==> src/rtl/hamming_pkg.sv <==
// rtl/hamming_pkg.sv - shared SECDED sizing helpers and error classification type
package hamming_pkg;

    typedef enum logic [1:0] {
        ERR_NONE,
        ERR_CORR,
        ERR_UNCORR
    } err_kind_t;

    function automatic int par_w(input int data_w);
        for (int r = 1; r < 16; r++) begin
            if ((1 << r) >= data_w + r + 1) return r;
        end
        return 16;
    endfunction

    function automatic int cw_w(input int data_w);
        return data_w + par_w(data_w) + 1;
    endfunction

    function automatic logic is_pow2(input int pos);
        return (pos > 0) && ((pos & (pos - 1)) == 0);
    endfunction

    // Codeword position holding data bit idx: the idx-th non-power-of-two position from 1 upward.
    function automatic int data_pos(input int idx);
        int k;
        k = 0;
        for (int p = 1; p < 256; p++) begin
            if (!is_pow2(p)) begin
                if (k == idx) return p;
                k++;
            end
        end
        return 0;
    endfunction

endpackage

==> src/rtl/hamming_syndrome.sv <==
// rtl/hamming_syndrome.sv - combinational Hamming syndrome and overall parity of a codeword
module hamming_syndrome #(
    parameter int CW_W  = 8,
    parameter int PAR_W = 3
) (
    input  logic [CW_W-1:0]  i_codeword,
    output logic [PAR_W-1:0] o_syndrome,
    output logic             o_parity
);

    always_comb begin
        o_syndrome = '0;
        for (int p = 1; p < CW_W; p++) begin
            if (i_codeword[p]) o_syndrome = o_syndrome ^ PAR_W'(p);
        end
        o_parity = ^i_codeword;
    end

endmodule

==> src/rtl/hamming_secded_decoder.sv <==
// rtl/hamming_secded_decoder.sv - two-stage SECDED decoder with valid/ready on both sides
// Optional error counters enabled by defining HAMMING_ERR_COUNT_EN.
module hamming_secded_decoder
    import hamming_pkg::*;
#(
    parameter int DATA_W  = 4,
    parameter int PAR_W   = par_w(DATA_W),
    parameter int CW_W    = cw_w(DATA_W),
    parameter int COUNT_W = 16
) (
    input  logic              clk,
    input  logic              rst,
    input  logic [CW_W-1:0]   in_codeword,
    input  logic              in_valid,
    output logic              in_ready,
    output logic [DATA_W-1:0] out_data,
    output logic [PAR_W-1:0]  out_syndrome,
    output logic              out_corrected,
    output logic              out_uncorrectable,
    output logic              out_valid,
    input  logic              out_ready
`ifdef HAMMING_ERR_COUNT_EN
    ,
    input  logic              cnt_clear,
    output logic [COUNT_W-1:0] corr_count,
    output logic [COUNT_W-1:0] uncorr_count
`endif
);

    logic              r_s1_valid;
    logic [CW_W-1:0]   r_s1_cw;
    logic [PAR_W-1:0]  r_s1_syn;
    logic              r_s1_par;

    logic              r_out_valid;
    logic [DATA_W-1:0] r_out_data;
    logic [PAR_W-1:0]  r_out_syn;
    logic              r_out_corr;
    logic              r_out_unc;

    logic [PAR_W-1:0]  w_syn;
    logic              w_par;
    logic              w_s1_load;
    logic              w_s2_load;
    logic [CW_W-1:0]   w_fixed;
    logic [DATA_W-1:0] w_data;
    err_kind_t         w_kind;

    hamming_syndrome #(
        .CW_W  (CW_W),
        .PAR_W (PAR_W)
    ) u_syndrome (
        .i_codeword (in_codeword),
        .o_syndrome (w_syn),
        .o_parity   (w_par)
    );

    assign w_s2_load = !r_out_valid || out_ready;
    assign w_s1_load = !r_s1_valid || w_s2_load;
    assign in_ready  = w_s1_load && !rst;

    always_ff @(posedge clk) begin
        if (rst) begin
            r_s1_valid <= 1'b0;
            r_s1_cw    <= '0;
            r_s1_syn   <= '0;
            r_s1_par   <= 1'b0;
        end else if (w_s1_load) begin
            r_s1_valid <= in_valid;
            r_s1_cw    <= in_codeword;
            r_s1_syn   <= w_syn;
            r_s1_par   <= w_par;
        end
    end

    // Only an odd-parity word with an in-range, nonzero syndrome gets a bit flipped.
    always_comb begin
        w_kind  = ERR_NONE;
        w_fixed = r_s1_cw;
        if (r_s1_par) begin
            if (int'(r_s1_syn) < CW_W) begin
                w_kind = ERR_CORR;
                for (int p = 1; p < CW_W; p++) begin
                    if (r_s1_syn == PAR_W'(p)) w_fixed[p] = ~r_s1_cw[p];
                end
            end else begin
                w_kind = ERR_UNCORR;
            end
        end else if (r_s1_syn != '0) begin
            w_kind = ERR_UNCORR;
        end
    end

    for (genvar k = 0; k < DATA_W; k++) begin : g_extract
        assign w_data[k] = w_fixed[data_pos(k)];
    end

    always_ff @(posedge clk) begin
        if (rst) begin
            r_out_valid <= 1'b0;
            r_out_data  <= '0;
            r_out_syn   <= '0;
            r_out_corr  <= 1'b0;
            r_out_unc   <= 1'b0;
        end else if (w_s2_load) begin
            r_out_valid <= r_s1_valid;
            if (r_s1_valid) begin
                r_out_data <= w_data;
                r_out_syn  <= r_s1_syn;
                r_out_corr <= (w_kind == ERR_CORR);
                r_out_unc  <= (w_kind == ERR_UNCORR);
            end
        end
    end

    assign out_valid         = r_out_valid;
    assign out_data          = r_out_data;
    assign out_syndrome      = r_out_syn;
    assign out_corrected     = r_out_corr;
    assign out_uncorrectable = r_out_unc;

`ifdef HAMMING_ERR_COUNT_EN
    logic               w_xfer;
    logic [COUNT_W-1:0] r_corr_cnt;
    logic [COUNT_W-1:0] r_uncorr_cnt;

    assign w_xfer = r_out_valid && out_ready;

    always_ff @(posedge clk) begin
        if (rst || cnt_clear) begin
            r_corr_cnt   <= '0;
            r_uncorr_cnt <= '0;
        end else begin
            if (w_xfer && r_out_corr && (r_corr_cnt != '1)) r_corr_cnt <= r_corr_cnt + 1'b1;
            if (w_xfer && r_out_unc && (r_uncorr_cnt != '1)) r_uncorr_cnt <= r_uncorr_cnt + 1'b1;
        end
    end

    assign corr_count   = r_corr_cnt;
    assign uncorr_count = r_uncorr_cnt;
`endif

endmodule
==> config.mk <==
export PLATFORM = asap7
export DESIGN_NAME = hamming_secded_decoder
export DESIGN_NICKNAME = d
export VERILOG_FILES = /design/src/rtl/hamming_pkg.sv /design/src/rtl/hamming_syndrome.sv /design/src/rtl/hamming_secded_decoder.sv
export SDC_FILE = /design/constraint.sdc
export NUM_CORES = 1
export LEC_CHECK = 0
export ABC_AREA = 1
export BUFFER_PORTS_ARGS = -buffer_cell BUFx2_ASAP7_75t_R
export CORE_MARGIN = 0.75
export CORE_UTILIZATION = 45
export CORNER = BC
export DETAILED_ROUTE_END_ITERATION = 7
export GPL_TIMING_DRIVEN = 0
export PLACE_DENSITY = 0.69
export SYNTH_ARGS = -nofsm -noshare
export SYNTH_HDL_FRONTEND = slang
export SYNTH_SLANG_ARGS = --single-unit
export TNS_END_PERCENT = 20
==> constraint.sdc <==
# times in ps, capacitances in fF
create_clock -name clk -period 160 [get_ports clk]
set_input_delay 8 -clock clk [delete_from_list [all_inputs] [get_ports clk]]
set_output_delay 8 -clock clk [all_outputs]
set_load 1 [all_outputs]
; Word-level counts from Yosys, hierarchy flattened
; Cells that the tools add are included.
[totals]
word_cells = 57
in_bits = 12
reg_bits = 23
[op_classes]
bitwise_logic = 13
mux = 17
reduce_logical = 9
eq_ne = 9
[op_table]
columns = cell, count
row1 = $eq 3x3->1 const B, 4
row2 = $mux 3, 4
row3 = $mux 1, 8
row4 = $mux 2, 4
row5 = $reduce_xor 8->1, 1
row6 = $mux 7, 1
row7 = $not 1->1, 7
row8 = $eq 3x2->1 const B, 2
row9 = $not 2->2, 3
row10 = $eq 3x1->1 const B, 1
row11 = $logic_not 1->1, 3
row12 = $not 3->3, 1
row13 = $reduce_bool 3->1, 1
row14 = $eq 2x1->1 const B, 1
row15 = $eq 2x2->1 const B, 1
row16 = $logic_or 1x1->1, 2
row17 = $not 1->1 const A, 2
row18 = $reduce_and 2->1, 1
row19 = $logic_and 1x1->1, 1

; Longest topological paths before layout
; Gate-level depths: netlist (run 1).
[logic_depth]
depth_word = 11
mapped_depth = 6
ltp_nobuf = 5

; Hierarchy
; Synthesis (run 1) repeated with hierarchy kept, for this count alone.
[unflattened]
hier_cells = 122
area_unflattened_um2 = 15.878
[modules_own_cells]
columns = mod, n_inst, area_each_um2, cells_each
row1 = hamming_secded_decoder, 1, 14.070, 111
row2 = hamming_syndrome, 1, 1.808, 11

; Least setup slack after synthesis (run 1)
; No wires, ideal clock.
[synth_timing]
path_type = reg2reg
from = register r_out_valid (netlist: out_valid)
to = register r_s1_cw[7]
synth_period_minus_slack_ps = 146.7
t_arrival_ps = 131.4
slack_ps = 13.3
stages_incl_launch_ff = 7
n_path_buf = 1
required_ps = 144.8
setup_ps = 15.2
path_cell_list = DFFHQNx1 -> NOR2x2 -> NAND2x2 -> INVx5 -> BUFx12f -> NAND2x1 -> OA211x2
[synth_between]
elab_chain_cells = 3
[synth_rtl]
columns = element, line
row1 = start: declaration, hamming_secded_decoder.sv:35  ; logic r_out_valid;
row2 = start signal: assignment, hamming_secded_decoder.sv:106  ; r_out_valid <= r_s1_valid;
row3 = $logic_not 1->1, hamming_secded_decoder.sv:58  ; assign w_s2_load = !r_out_valid || out_ready;
row4 = $logic_or 1x1->1, hamming_secded_decoder.sv:58
row5 = $logic_or 1x1->1, hamming_secded_decoder.sv:59  ; assign w_s1_load = !r_s1_valid || w_s2_load;
row6 = end signal: assignment, hamming_secded_decoder.sv:70  ; r_s1_cw <= in_codeword;
row7 = end: declaration, hamming_secded_decoder.sv:31  ; logic [CW_W-1:0] r_s1_cw;
; No other way between the ends.
; A chain may end at the register's enable or synchronous reset.

; Final worst setup path (run 1)
[layout_timing]
from = register r_out_valid (netlist: out_valid)
to = output in_ready
[layout_between]
elab_chain_cells = 4
[layout_rtl]
columns = element, line
row1 = $logic_not 1->1, hamming_secded_decoder.sv:58
row2 = $logic_or 1x1->1, hamming_secded_decoder.sv:58
row3 = $logic_or 1x1->1, hamming_secded_decoder.sv:59
row4 = $logic_and 1x1->1, hamming_secded_decoder.sv:60  ; assign in_ready = w_s1_load && !rst;
row5 = end: declaration, hamming_secded_decoder.sv:15  ; output logic in_ready,
; No other way between the ends.

==> flow_summary.yaml, run 1 <==
critical_path:
  reg2reg_to: "out_data[1]$_SDFFE_PP0P_"
  critPathArrivalTime_ps: 147
  cpPeakStageDelay_ps: 47
  critical_path_required_ps: 152
  slowest_stage: "DFFHQNx1"
  crit_start: "out_valid$_SDFFE_PP0P_"
  worst_setup_path_end_kind: "output pin"
  path_delay_family: "simple AND/OR/NAND/NOR gates"
  reg2reg_from: "out_valid$_SDFFE_PP0P_"
  worst-path-stages: 4
  ff2ff_setup_slack_ps: 11
  crit_path_cell_trace: "NOR2x2, NAND2x2, AND2x2, BUFx2"
  critPathKind: "flop to output pin"
  rr_worst_depth: 5
  cp_num_buf_inv: 1
  crit_end: "in_ready"
  cp_max_fo: 4
  start_kind: "flop"
timing:
  worstMarginPinSlew_ps: 46.9
  finClkSkew_ps: 2.18
  fmax_mhz: 6460
  final-hold-violation-count: 0
  fin_tns_setup_ps: 0
  relSlewSlack_pct: 85.3
  finalSetupViolations: 0
  min_period_ps: 155
  rsz0062_at_grt: "no"
  whs_ps: 5.43
  slew_viol_final: 0
  period_share_pct: 96.7
synthesis:
  netlist_instances: 100
  ys_ff_latch: 19
  synth_comb_area_leader: "compound AO/OA/AOI/OAI gates"
  yosys.area_share.xor_xnor_pct: 17.1
  synth_nets: 112
  synth_fa_ha_area_share_pct: 0
  ys_types: 20
  yosys.area_share.simple_pct: 11.5
  yosysWarnings: 1
  syn-cell-area_sq_um: 14.1
  syn-mean-instance-area_sq_um: 0.141
  synth_compound_area_share_pct: 23.0
  yosysSeqAreaShare_pct: 39.3
power_and_ir_drop:
  p_leak_nw: 11.2
  peakVddDrop_v: 0.00936
  p_per_area_nw_per_um2: 23100
detailed_routing:
  route.final.wire_length_um: 208
  wire_per_inst_um: 1.19
  route.detailed.drc: 0
  vias: 887
  vias_per_cell: 5.07
  dr.first_iter.drc_count: 6
  wl_m4_um: 13
  first_pass_iters: 2
  wl_m2_um: 83
  wl_m3_um: 101
  ant_nets: 0
placed_design:
  routabilityCongestion: 0.459
  place_area_sq_um: 16.9
  dp_hpwl_um: 164
  io_buffers: 22
  dp.cells: 162
floorplanning:
  core_sq_um: 30.0
  start_util_pct: 46.9
  fp.dieArea_sq_um: 50.3
  rows: 20
  die_width_um: 7.09
  ios: 23
  fp.dieH_um: 7.09
cells_and_area:
  final_util_pct: 59.3
  n_antenna_cell: 0
  fin_nets: 148
  n_fill_cell: 167
  ff_latch_area_sq_um: 5.54
  final_layout_size_suffix_gt1_share_pct: 53.3
  layout.cells.non_filler: 175
  final_common_cell: "BUFx2"
  most-common-layout-cells: "34 x BUFx2, 19 x DFFHQNx1, 14 x INVx1, 13 x XOR2x2, 10 x AOI21x1"
  multi_input_area_sq_um: 7.26
  syn_to_final_growth_pct: 26.5
  design_area_sq_um: 17.8
clocking:
  insertion_delay_ps: 33
  cts_buffers: 3
  clk_path_buf_depth: 2
  post_cts_resize_count: 0
  cts_tree: "built"
  clock-sinks: 19
  clk_pin_slew_ps: 24
  cts_root_buf: "BUFx2"
  h-tree-depth: 1
grt:
  grt_usage_pct: 5.72
  grt-ovfl-total: 0
  grt_pass1_vias: 923
  grt_max_degree: 11
  grt_pass1_wl_um: 367
hold_path:
  worstHoldPathType: "input port to flop"
outcome:
  status: "finished clean"
run:
  drv_cap: 0
-- power breakdown --
group / internal (W) / switching, W / leakage [nW]
Clock: 0.0000335 / 0.0000553 / 0.174
Sequential: 0.000199 / 0.0000135 / 3.06
Combinational: 0.0000654 / 0.0000455 / 7.97
-- registers in the layout (all words and copies together) (netlist names) --
name	count
out_corrected	1
out_valid	1
r_s1_valid	1
r_s1_cw	4
out_syndrome	3
out_data	4
out_uncorrectable	1
r_s1_par	1
r_s1_syn	3
-- Yosys cell counts (all sizes together) --
| cell | instances | area share [%] |
|---|---|---|
| DFFHQN | 19 | 39 |
| XOR2 | 13 | 15 |
| OA211 | 4 | 3.3 |
| NOR2 | 3 | 2.7 |
| AND4 | 1 | 0.72 |
| NAND2 | 6 | 4.1 |
| BUF | 2 | 2.9 |
| OA21 | 8 | 5.8 |
| AO21 | 9 | 5.6 |
| AND2 | 1 | 0.62 |
| AND3 | 4 | 2.5 |
| XNOR2 | 2 | 2.3 |
| OR4 | 1 | 0.83 |
| AOI21 | 10 | 8.3 |
| INV | 17 | 6.2 |
-- worst min path at each step --
stage / startpoint / end / depth (start not counted)
floorplan: in_valid / r_s1_valid$_SDFFE_PP0P_ / 1
global placement: in_valid / r_s1_valid$_SDFFE_PP0P_ / 2
detailed placement: in_valid / r_s1_valid$_SDFFE_PP0P_ / 2
CTS: rst / out_uncorrectable$_SDFFE_PP0P_ / 4
global route: in_codeword[6] / r_s1_cw[6]$_SDFFE_PP0P_ / 3
finish: rst / out_uncorrectable$_SDFFE_PP0P_ / 4
-- metal layers --
| layer | track usage (%) | vias to the layer above | part of all wire [%] |
|---|---|---|---|
| M7 | 0 | - | 0 |
| M6 | 0 | 0 | 0 |
| M5 | 3.48 | 0 | 4.3 |
| M4 | 1.34 | 11 | 6.3 |
| M3 | 11.2 | 35 | 49 |
| M2 | 12.0 | 448 | 40 |
| M1 | - | 393 | - |
-- final cells by class --
type	count	area share [%]
Multi-Input combinational cell	62	40.8
Sequential cell	19	31.1
Timing Repair Buffer	31	12.8
Tap cell	40	6.55
Inverter	17	4.91
Buffer	2	2.29
Clock buffer	4	1.64
-- metrics by stage --
step / power, W / setup slack (ps)
global route: 0.000427 / 0.151
floorplan: 0.000304 / 13.3
detailed placement: 0.000327 / 6.51
CTS: 0.000414 / 4.11
global placement: 0.000325 / 8.27
finish: 0.000412 / 5.22
-- cells by family after synthesis --
family,after synthesis
buffers and inverters,19
AOI/OAI and AO/OA,31
DFF,19
and+or+nand+nor,16
xor gates and xnor gates,15
-- timing repair --
item	4_1_cts	5_1_grt
endpoints found under the setup margin	1	0
endpoints found under the hold margin	7	0
setup buffers	1	0
hold buffers	8	0
-- worst reg2reg max path: stages, from the launching register on --
cell	delay, ps
DFFHQNx1	47
NOR2x2	18
NOR2x2	22
INVx2	21
AO21x1	23
AOI21x1	9
(Power assumes the default switching activity.)
==> run 2: changes to the inputs <==
--- a/config.mk
+++ b/config.mk
@@ -16,4 +16,4 @@
 export SYNTH_ARGS = -nofsm -noshare
 export SYNTH_HDL_FRONTEND = slang
 export SYNTH_SLANG_ARGS = --single-unit
-export TNS_END_PERCENT = 20
+export TNS_END_PERCENT = 1
==> constraint.sdc (replaced) <==
# times in ps, capacitances in fF
create_clock -name clk -period 160 [get_ports clk]
set_input_delay 24 -clock clk [delete_from_list [all_inputs] [get_ports clk]]
set_output_delay 24 -clock clk [all_outputs]
set_load 1 [all_outputs]
==> run 2 against run 1 <==
Utilization decreased by 1.0 points; setup slack got worse by 2.8 ps; global-route usage about the same; clock power increased by 0.9%; critical endpoint unchanged; combinational power about the same; clock skew increased by 0.36 ps; critical path depth unchanged; first-iteration DRC count unchanged; register-to-register slack got worse by 4 ps.
==> flow_summary.yaml, run 2 (same netlist as run 1, synthesis figures left out) <==
outcome:
  status: "finished clean"
timing:
  period_share_pct: 98.5
  setup_ws_ps: 2.42
  rsz0062_at_grt: "yes"
  relSlewSlack_pct: 85.3
  finalSetupViolations: 0
  slew_viol_final: 0
  final-hold-violation-count: 0
  fmax_mhz: 6350
  min_period_ps: 158
  finClkSkew_ps: 2.54
  worstMarginPinSlew_ps: 46.9
floorplanning:
  die_width_um: 7.09
  core_sq_um: 30.0
  ios: 23
  start_util_pct: 46.9
  fp.dieH_um: 7.09
  rows: 20
  fp.dieArea_sq_um: 50.3
detailed_routing:
  wl_m2_um: 83
  route.final.wire_length_um: 204
  ant_nets: 0
  vias: 874
  first_pass_iters: 2
  routed.top_layer: "M5"
  vias_per_cell: 5.17
  dr.first_iter.drc_count: 6
  wl_m4_um: 13
  wl_m3_um: 94
  route.detailed.drc: 0
  wire_per_inst_um: 1.21
grt:
  grt_pass1_wl_um: 363
  grt_max_degree: 11
  grt_usage_pct: 5.67
  grt-ovfl-total: 0
  grt_pass1_vias: 917
cells_and_area:
  ff_latch_area_sq_um: 5.55
  final_common_cell: "BUFx2"
  syn_to_final_growth_pct: 24.3
  multi_input_area_sq_um: 7.26
  final_layout_size_suffix_gt1_share_pct: 51.9
  n_antenna_cell: 0
  most-common-layout-cells: "25 x BUFx2, 18 x DFFHQNx1, 14 x INVx1, 13 x XOR2x2, 10 x AOI21x1"
  fin_nets: 142
  n_fill_cell: 164
critical_path:
  critPathKind: "flop to output pin"
  reg2reg_from: "out_valid$_SDFFE_PP0P_"
  worst_setup_path_end_kind: "output pin"
  cpPeakStageDelay_ps: 56
  critical_path_required_ps: 136
  slowest_stage: "DFFHQNx2"
  cp_max_fo: 3
  crit_start: "r_s1_valid$_SDFFE_PP0P_"
  start_kind: "flop"
  critPathArrivalTime_ps: 134
  crit_path_cell_trace: "INVx5, NAND2x2, AND2x2, BUFx3"
  rr_worst_depth: 7
placed_design:
  routabilityCongestion: 0.459
  dp_hpwl_um: 164
  io_buffers: 22
  pre_cts_ws_ps: 6.51
clocking:
  clk_pin_slew_ps: 24
  cts_hold_buffers: 0
  h-tree-depth: 1
  clock-sinks: 19
  cts_tree: "built"
  cts_buffers: 3
  cts_root_buf: "BUFx2"
  clk_path_buf_depth: 2
  insertion_delay_ps: 34
hold_path:
  hold_start: "in_valid"
  hold_depth: 2
  worstHoldPathType: "input port to flop"
power_and_ir_drop:
  total_power_w: 0.000411
  peakVddDrop_v: 0.00932
  p_per_area_nw_per_um2: 23400
  p_leak_nw: 11.2
run:
  drv_cap: 0
-- run 2: cell count changes in the layout (fill, tap and decap cells not counted) --
| cell | delta |
|---|---|
| BUFx2 | -9 |
| BUFx3 | +2 |
| BUFx6f | +1 |
| DFFHQNx1 | -1 |
| DFFHQNx2 | +1 |
| INVx2 | -1 |
| INVx3 | +1 |
-- run 2: layer usage --
| metal | up-vias | track usage [%] |
|---|---|---|
| M1 | 381 | - |
| M3 | 37 | 10.7 |
| M5 | 0 | 3.83 |
| M2 | 445 | 12.1 |
| M6 | 0 | 0 |
| M7 | - | 0 |
| M4 | 11 | 1.34 |
-- run 2: critical path: cells and delay by family (launching register included) --
family / cells / cell delay [ps]
buffers and inverters: 2 / 21
and+or+nand+nor: 2 / 22
DFF: 1 / 56
-- run 2: stage by stage --
stage                     area [sq um]  instances  setup TNS [ps]  util, %  hold slack [ps]
after floorplan                   14.1        100               0        -             29.2
after global placement            16.9        162               0     56.1             35.9
after detailed placement          16.9        162               0     56.1             36.3
after CTS                         17.5        169               0     58.2             2.36
after global routing              17.5        169           -2.16     58.3             1.96
final                             17.5        169               0     58.3             3.49
-- run 2: final timing paths --
check | endpoint | slack [ps]
max | in_ready | 2
min | r_s1_valid$_SDFFE_PP0P_ | 3
max reg2reg | r_s1_syn[0]$_SDFFE_PP0P_ | 6
min reg2reg | out_syndrome[2]$_SDFFE_PP0P_ | 37
-- run 2: area by class of cell --
| class | count | share of cell area (%) |
|---|---|---|
| multi-input cells | 62 | 41.5 |
| flip-flops and latches | 19 | 31.7 |
| plain buffers | 2 | 2.33 |
| inverters | 17 | 5.08 |
| repair buffers | 25 | 11.1 |
| well taps | 40 | 6.66 |
| clock buffers | 4 | 1.67 |
-- run 2: timing repair --
item,4_1_cts,5_1_grt
setup endpoints to repair,1,9
setup buffers,3,0
resized for setup,0,3
pin swaps,2,2
-- run 2: where the power goes --
part	switching (W)	internal, W
Combinational	0.0000448	0.0000636
Clock	0.0000561	0.0000335
Sequential	0.0000135	0.000199
Total	0.000114	0.000296
==> run 3: changes to the inputs <==
--- a/config.mk
+++ b/config.mk
@@ -12,6 +12,7 @@
 export CORNER = BC
 export DETAILED_ROUTE_END_ITERATION = 7
 export GPL_TIMING_DRIVEN = 0
+export HOLD_SLACK_MARGIN = 8.0
 export PLACE_DENSITY = 0.69
 export SYNTH_ARGS = -nofsm -noshare
 export SYNTH_HDL_FRONTEND = slang
==> run 3 against run 2 <==
Sequential power about the same; first-iteration DRC count unchanged; utilization increased by 0.24 points; setup slack improved by 0.13 ps; power about the same; register-to-register slack about the same; flip-flop and latch count unchanged; via count increased by 1.1%; largest cell class unchanged; largest power group unchanged; highest routed layer unchanged.
==> flow_summary.yaml, run 3 (same netlist as run 1, synthesis figures left out) <==
timing:
  worstMarginPinSlew_ps: 47.8
  fmax_mhz: 6350
  finClkSkew_ps: 2.35
  period_share_pct: 98.4
  min_period_ps: 157
  relSlewSlack_pct: 85.1
  finalSetupViolations: 0
  fin_tns_setup_ps: 0
  rsz0062_at_grt: "yes"
  final-hold-violation-count: 0
  slew_viol_final: 0
grt:
  grtUsagem4_pct: 1.34
  grt_pass1_vias: 922
  grt_usage_pct: 5.72
  grt_pass1_wl_um: 365
  grt_max_degree: 11
  grt_use_m3_pct: 10.9
  m2_usage_pct: 12.2
  grt.busiest_layer: "M2"
  grt-ovfl-total: 0
floorplanning:
  core_sq_um: 30.0
  fp.dieArea_sq_um: 50.3
  start_util_pct: 46.9
  fp.dieH_um: 7.09
  die_width_um: 7.09
  rows: 20
  ios: 23
clocking:
  cts_root_buf: "BUFx2"
  clk_pin_slew_ps: 24
  h-tree-depth: 1
  cts_buffers: 3
  clock-sinks: 19
  insertion_delay_ps: 34
  cts_tree: "built"
  clk_path_buf_depth: 2
power_and_ir_drop:
  peakVddDrop_v: 0.00933
  p_per_area_nw_per_um2: 23400
  p_leak_nw: 11.3
detailed_routing:
  vias: 884
  dr.first_iter.drc_count: 6
  route.final.wire_length_um: 207
  first_pass_iters: 2
  route.detailed.drc: 0
  wl_m2_um: 84
  wl_m3_um: 97
  vias_per_cell: 5.20
  ant_nets: 0
  wire_per_inst_um: 1.22
  wl_m4_um: 13
hold_path:
  worstHoldPathType: "input port to flop"
  hold_end: "out_uncorrectable$_SDFFE_PP0P_"
  hold_depth: 3
  hold_start: "rst"
cells_and_area:
  syn_to_final_growth_pct: 24.8
  final_common_cell: "BUFx2"
  design_area_sq_um: 17.6
  most-common-layout-cells: "26 x BUFx2, 18 x DFFHQNx1, 14 x INVx1, 13 x XOR2x2, 10 x AOI21x1"
  fin_nets: 143
  n_antenna_cell: 0
  layout.cells.non_filler: 170
  final_layout_size_suffix_gt1_share_pct: 52.3
critical_path:
  critPathKind: "flop to output pin"
  worst_setup_path_end_kind: "output pin"
  critical_path_required_ps: 136
  start_kind: "flop"
  cp_num_buf_inv: 2
  slowest_stage: "DFFHQNx2"
  rr_worst_depth: 7
  cp_max_fo: 3
  reg2reg_from: "out_valid$_SDFFE_PP0P_"
  cpPeakStageDelay_ps: 56
  crit_path_cell_trace: "INVx5, NAND2x2, AND2x2, BUFx3"
  ff2ff_setup_slack_ps: 6
  critPathArrivalTime_ps: 133
  reg2reg_to: "r_s1_syn[0]$_SDFFE_PP0P_"
  path_delay_family: "flip-flops"
placed_design:
  dp_hpwl_um: 164
  dp.cells: 162
  io_buffers: 22
  routabilityCongestion: 0.459
  place_area_sq_um: 16.9
outcome:
  status: "finished clean"
run:
  drv_cap: 0
[run 3: cell types whose count changed in the layout (fill, tap and decap cells not counted)]
cell,before,now
BUFx2,25,26
[run 3: how the worst max path moves through the flow]
stage                     depth (start not counted)                       to  slack, ps                     from
final                                             4                 in_ready          3  r_s1_valid$_SDFFE_PP0P_
after global routing                              4                 in_ready         -2   out_valid$_SDFFE_PP0P_
after CTS                                         4                 in_ready       0.09  r_s1_valid$_SDFFE_PP0P_
after detailed placement                          6    r_s1_par$_SDFFE_PP0P_          7   out_valid$_SDFFE_PP0P_
after global placement                            6  r_s1_cw[7]$_SDFFE_PP0P_          8   out_valid$_SDFFE_PP0P_
after floorplan                                   6  r_s1_cw[7]$_SDFFE_PP0P_         13   out_valid$_SDFFE_PP0P_
[run 3: worst register-to-register path, stage delays in order, from the launching register on]
cell      delay [ps]
DFFHQNx1          47
NOR2x2            15
NAND2x2           10
BUFx3             20
INVx5             10
BUFx12f           15
AO21x1            18
AOI21x1           10
[run 3: where the power goes]
part	internal (W)	switching, W
clock	0.0000335	0.0000555
sequential	0.000199	0.0000135
combinational	0.0000640	0.0000451
total	0.000297	0.000114
[run 3: stage by stage]
step | utilization (%) | total power (W) | setup WS, ps | hold slack (ps)
final | 58.5 | 0.000411 | 2.56 | 10.3
after global routing | 58.5 | 0.000425 | -1.59 | 9.15
after CTS | 58.4 | 0.000411 | 0.0931 | 9.79
after detailed placement | 56.1 | 0.000327 | 6.51 | 36.3
after global placement | 56.1 | 0.000325 | 8.27 | 35.9
after floorplan | - | 0.000304 | 13.3 | 29.2
[run 3: area by class of cell]
type | count | area [sq um]
buffer | 2 | 0.408
inverter | 17 | 0.889
tap | 40 | 1.17
multi-input combinational | 62 | 7.26
fill | 166 | 12.5
clock buffer | 4 | 0.292
sequential | 19 | 5.55
timing repair buffer | 26 | 2.01
[run 3: what timing repair did]
| action | CTS | global route |
|---|---|---|
| pin swaps | 2 | 2 |
| cloned | 0 | 0 |
| endpoints found under the setup margin | 1 | 9 |
| endpoints found under the hold margin | 1 | 0 |
| setup buffers | 3 | 0 |
| hold buffers | 1 | 0 |
| gates resized for setup | 0 | 3 |
[run 3: per-layer routing]
layer  up-vias  share of wire, %
M1         383                 -
M2         453                41
M3          37                47
M4          11               6.3
M5           0               5.3
M6           0                 0
M7           -                 0
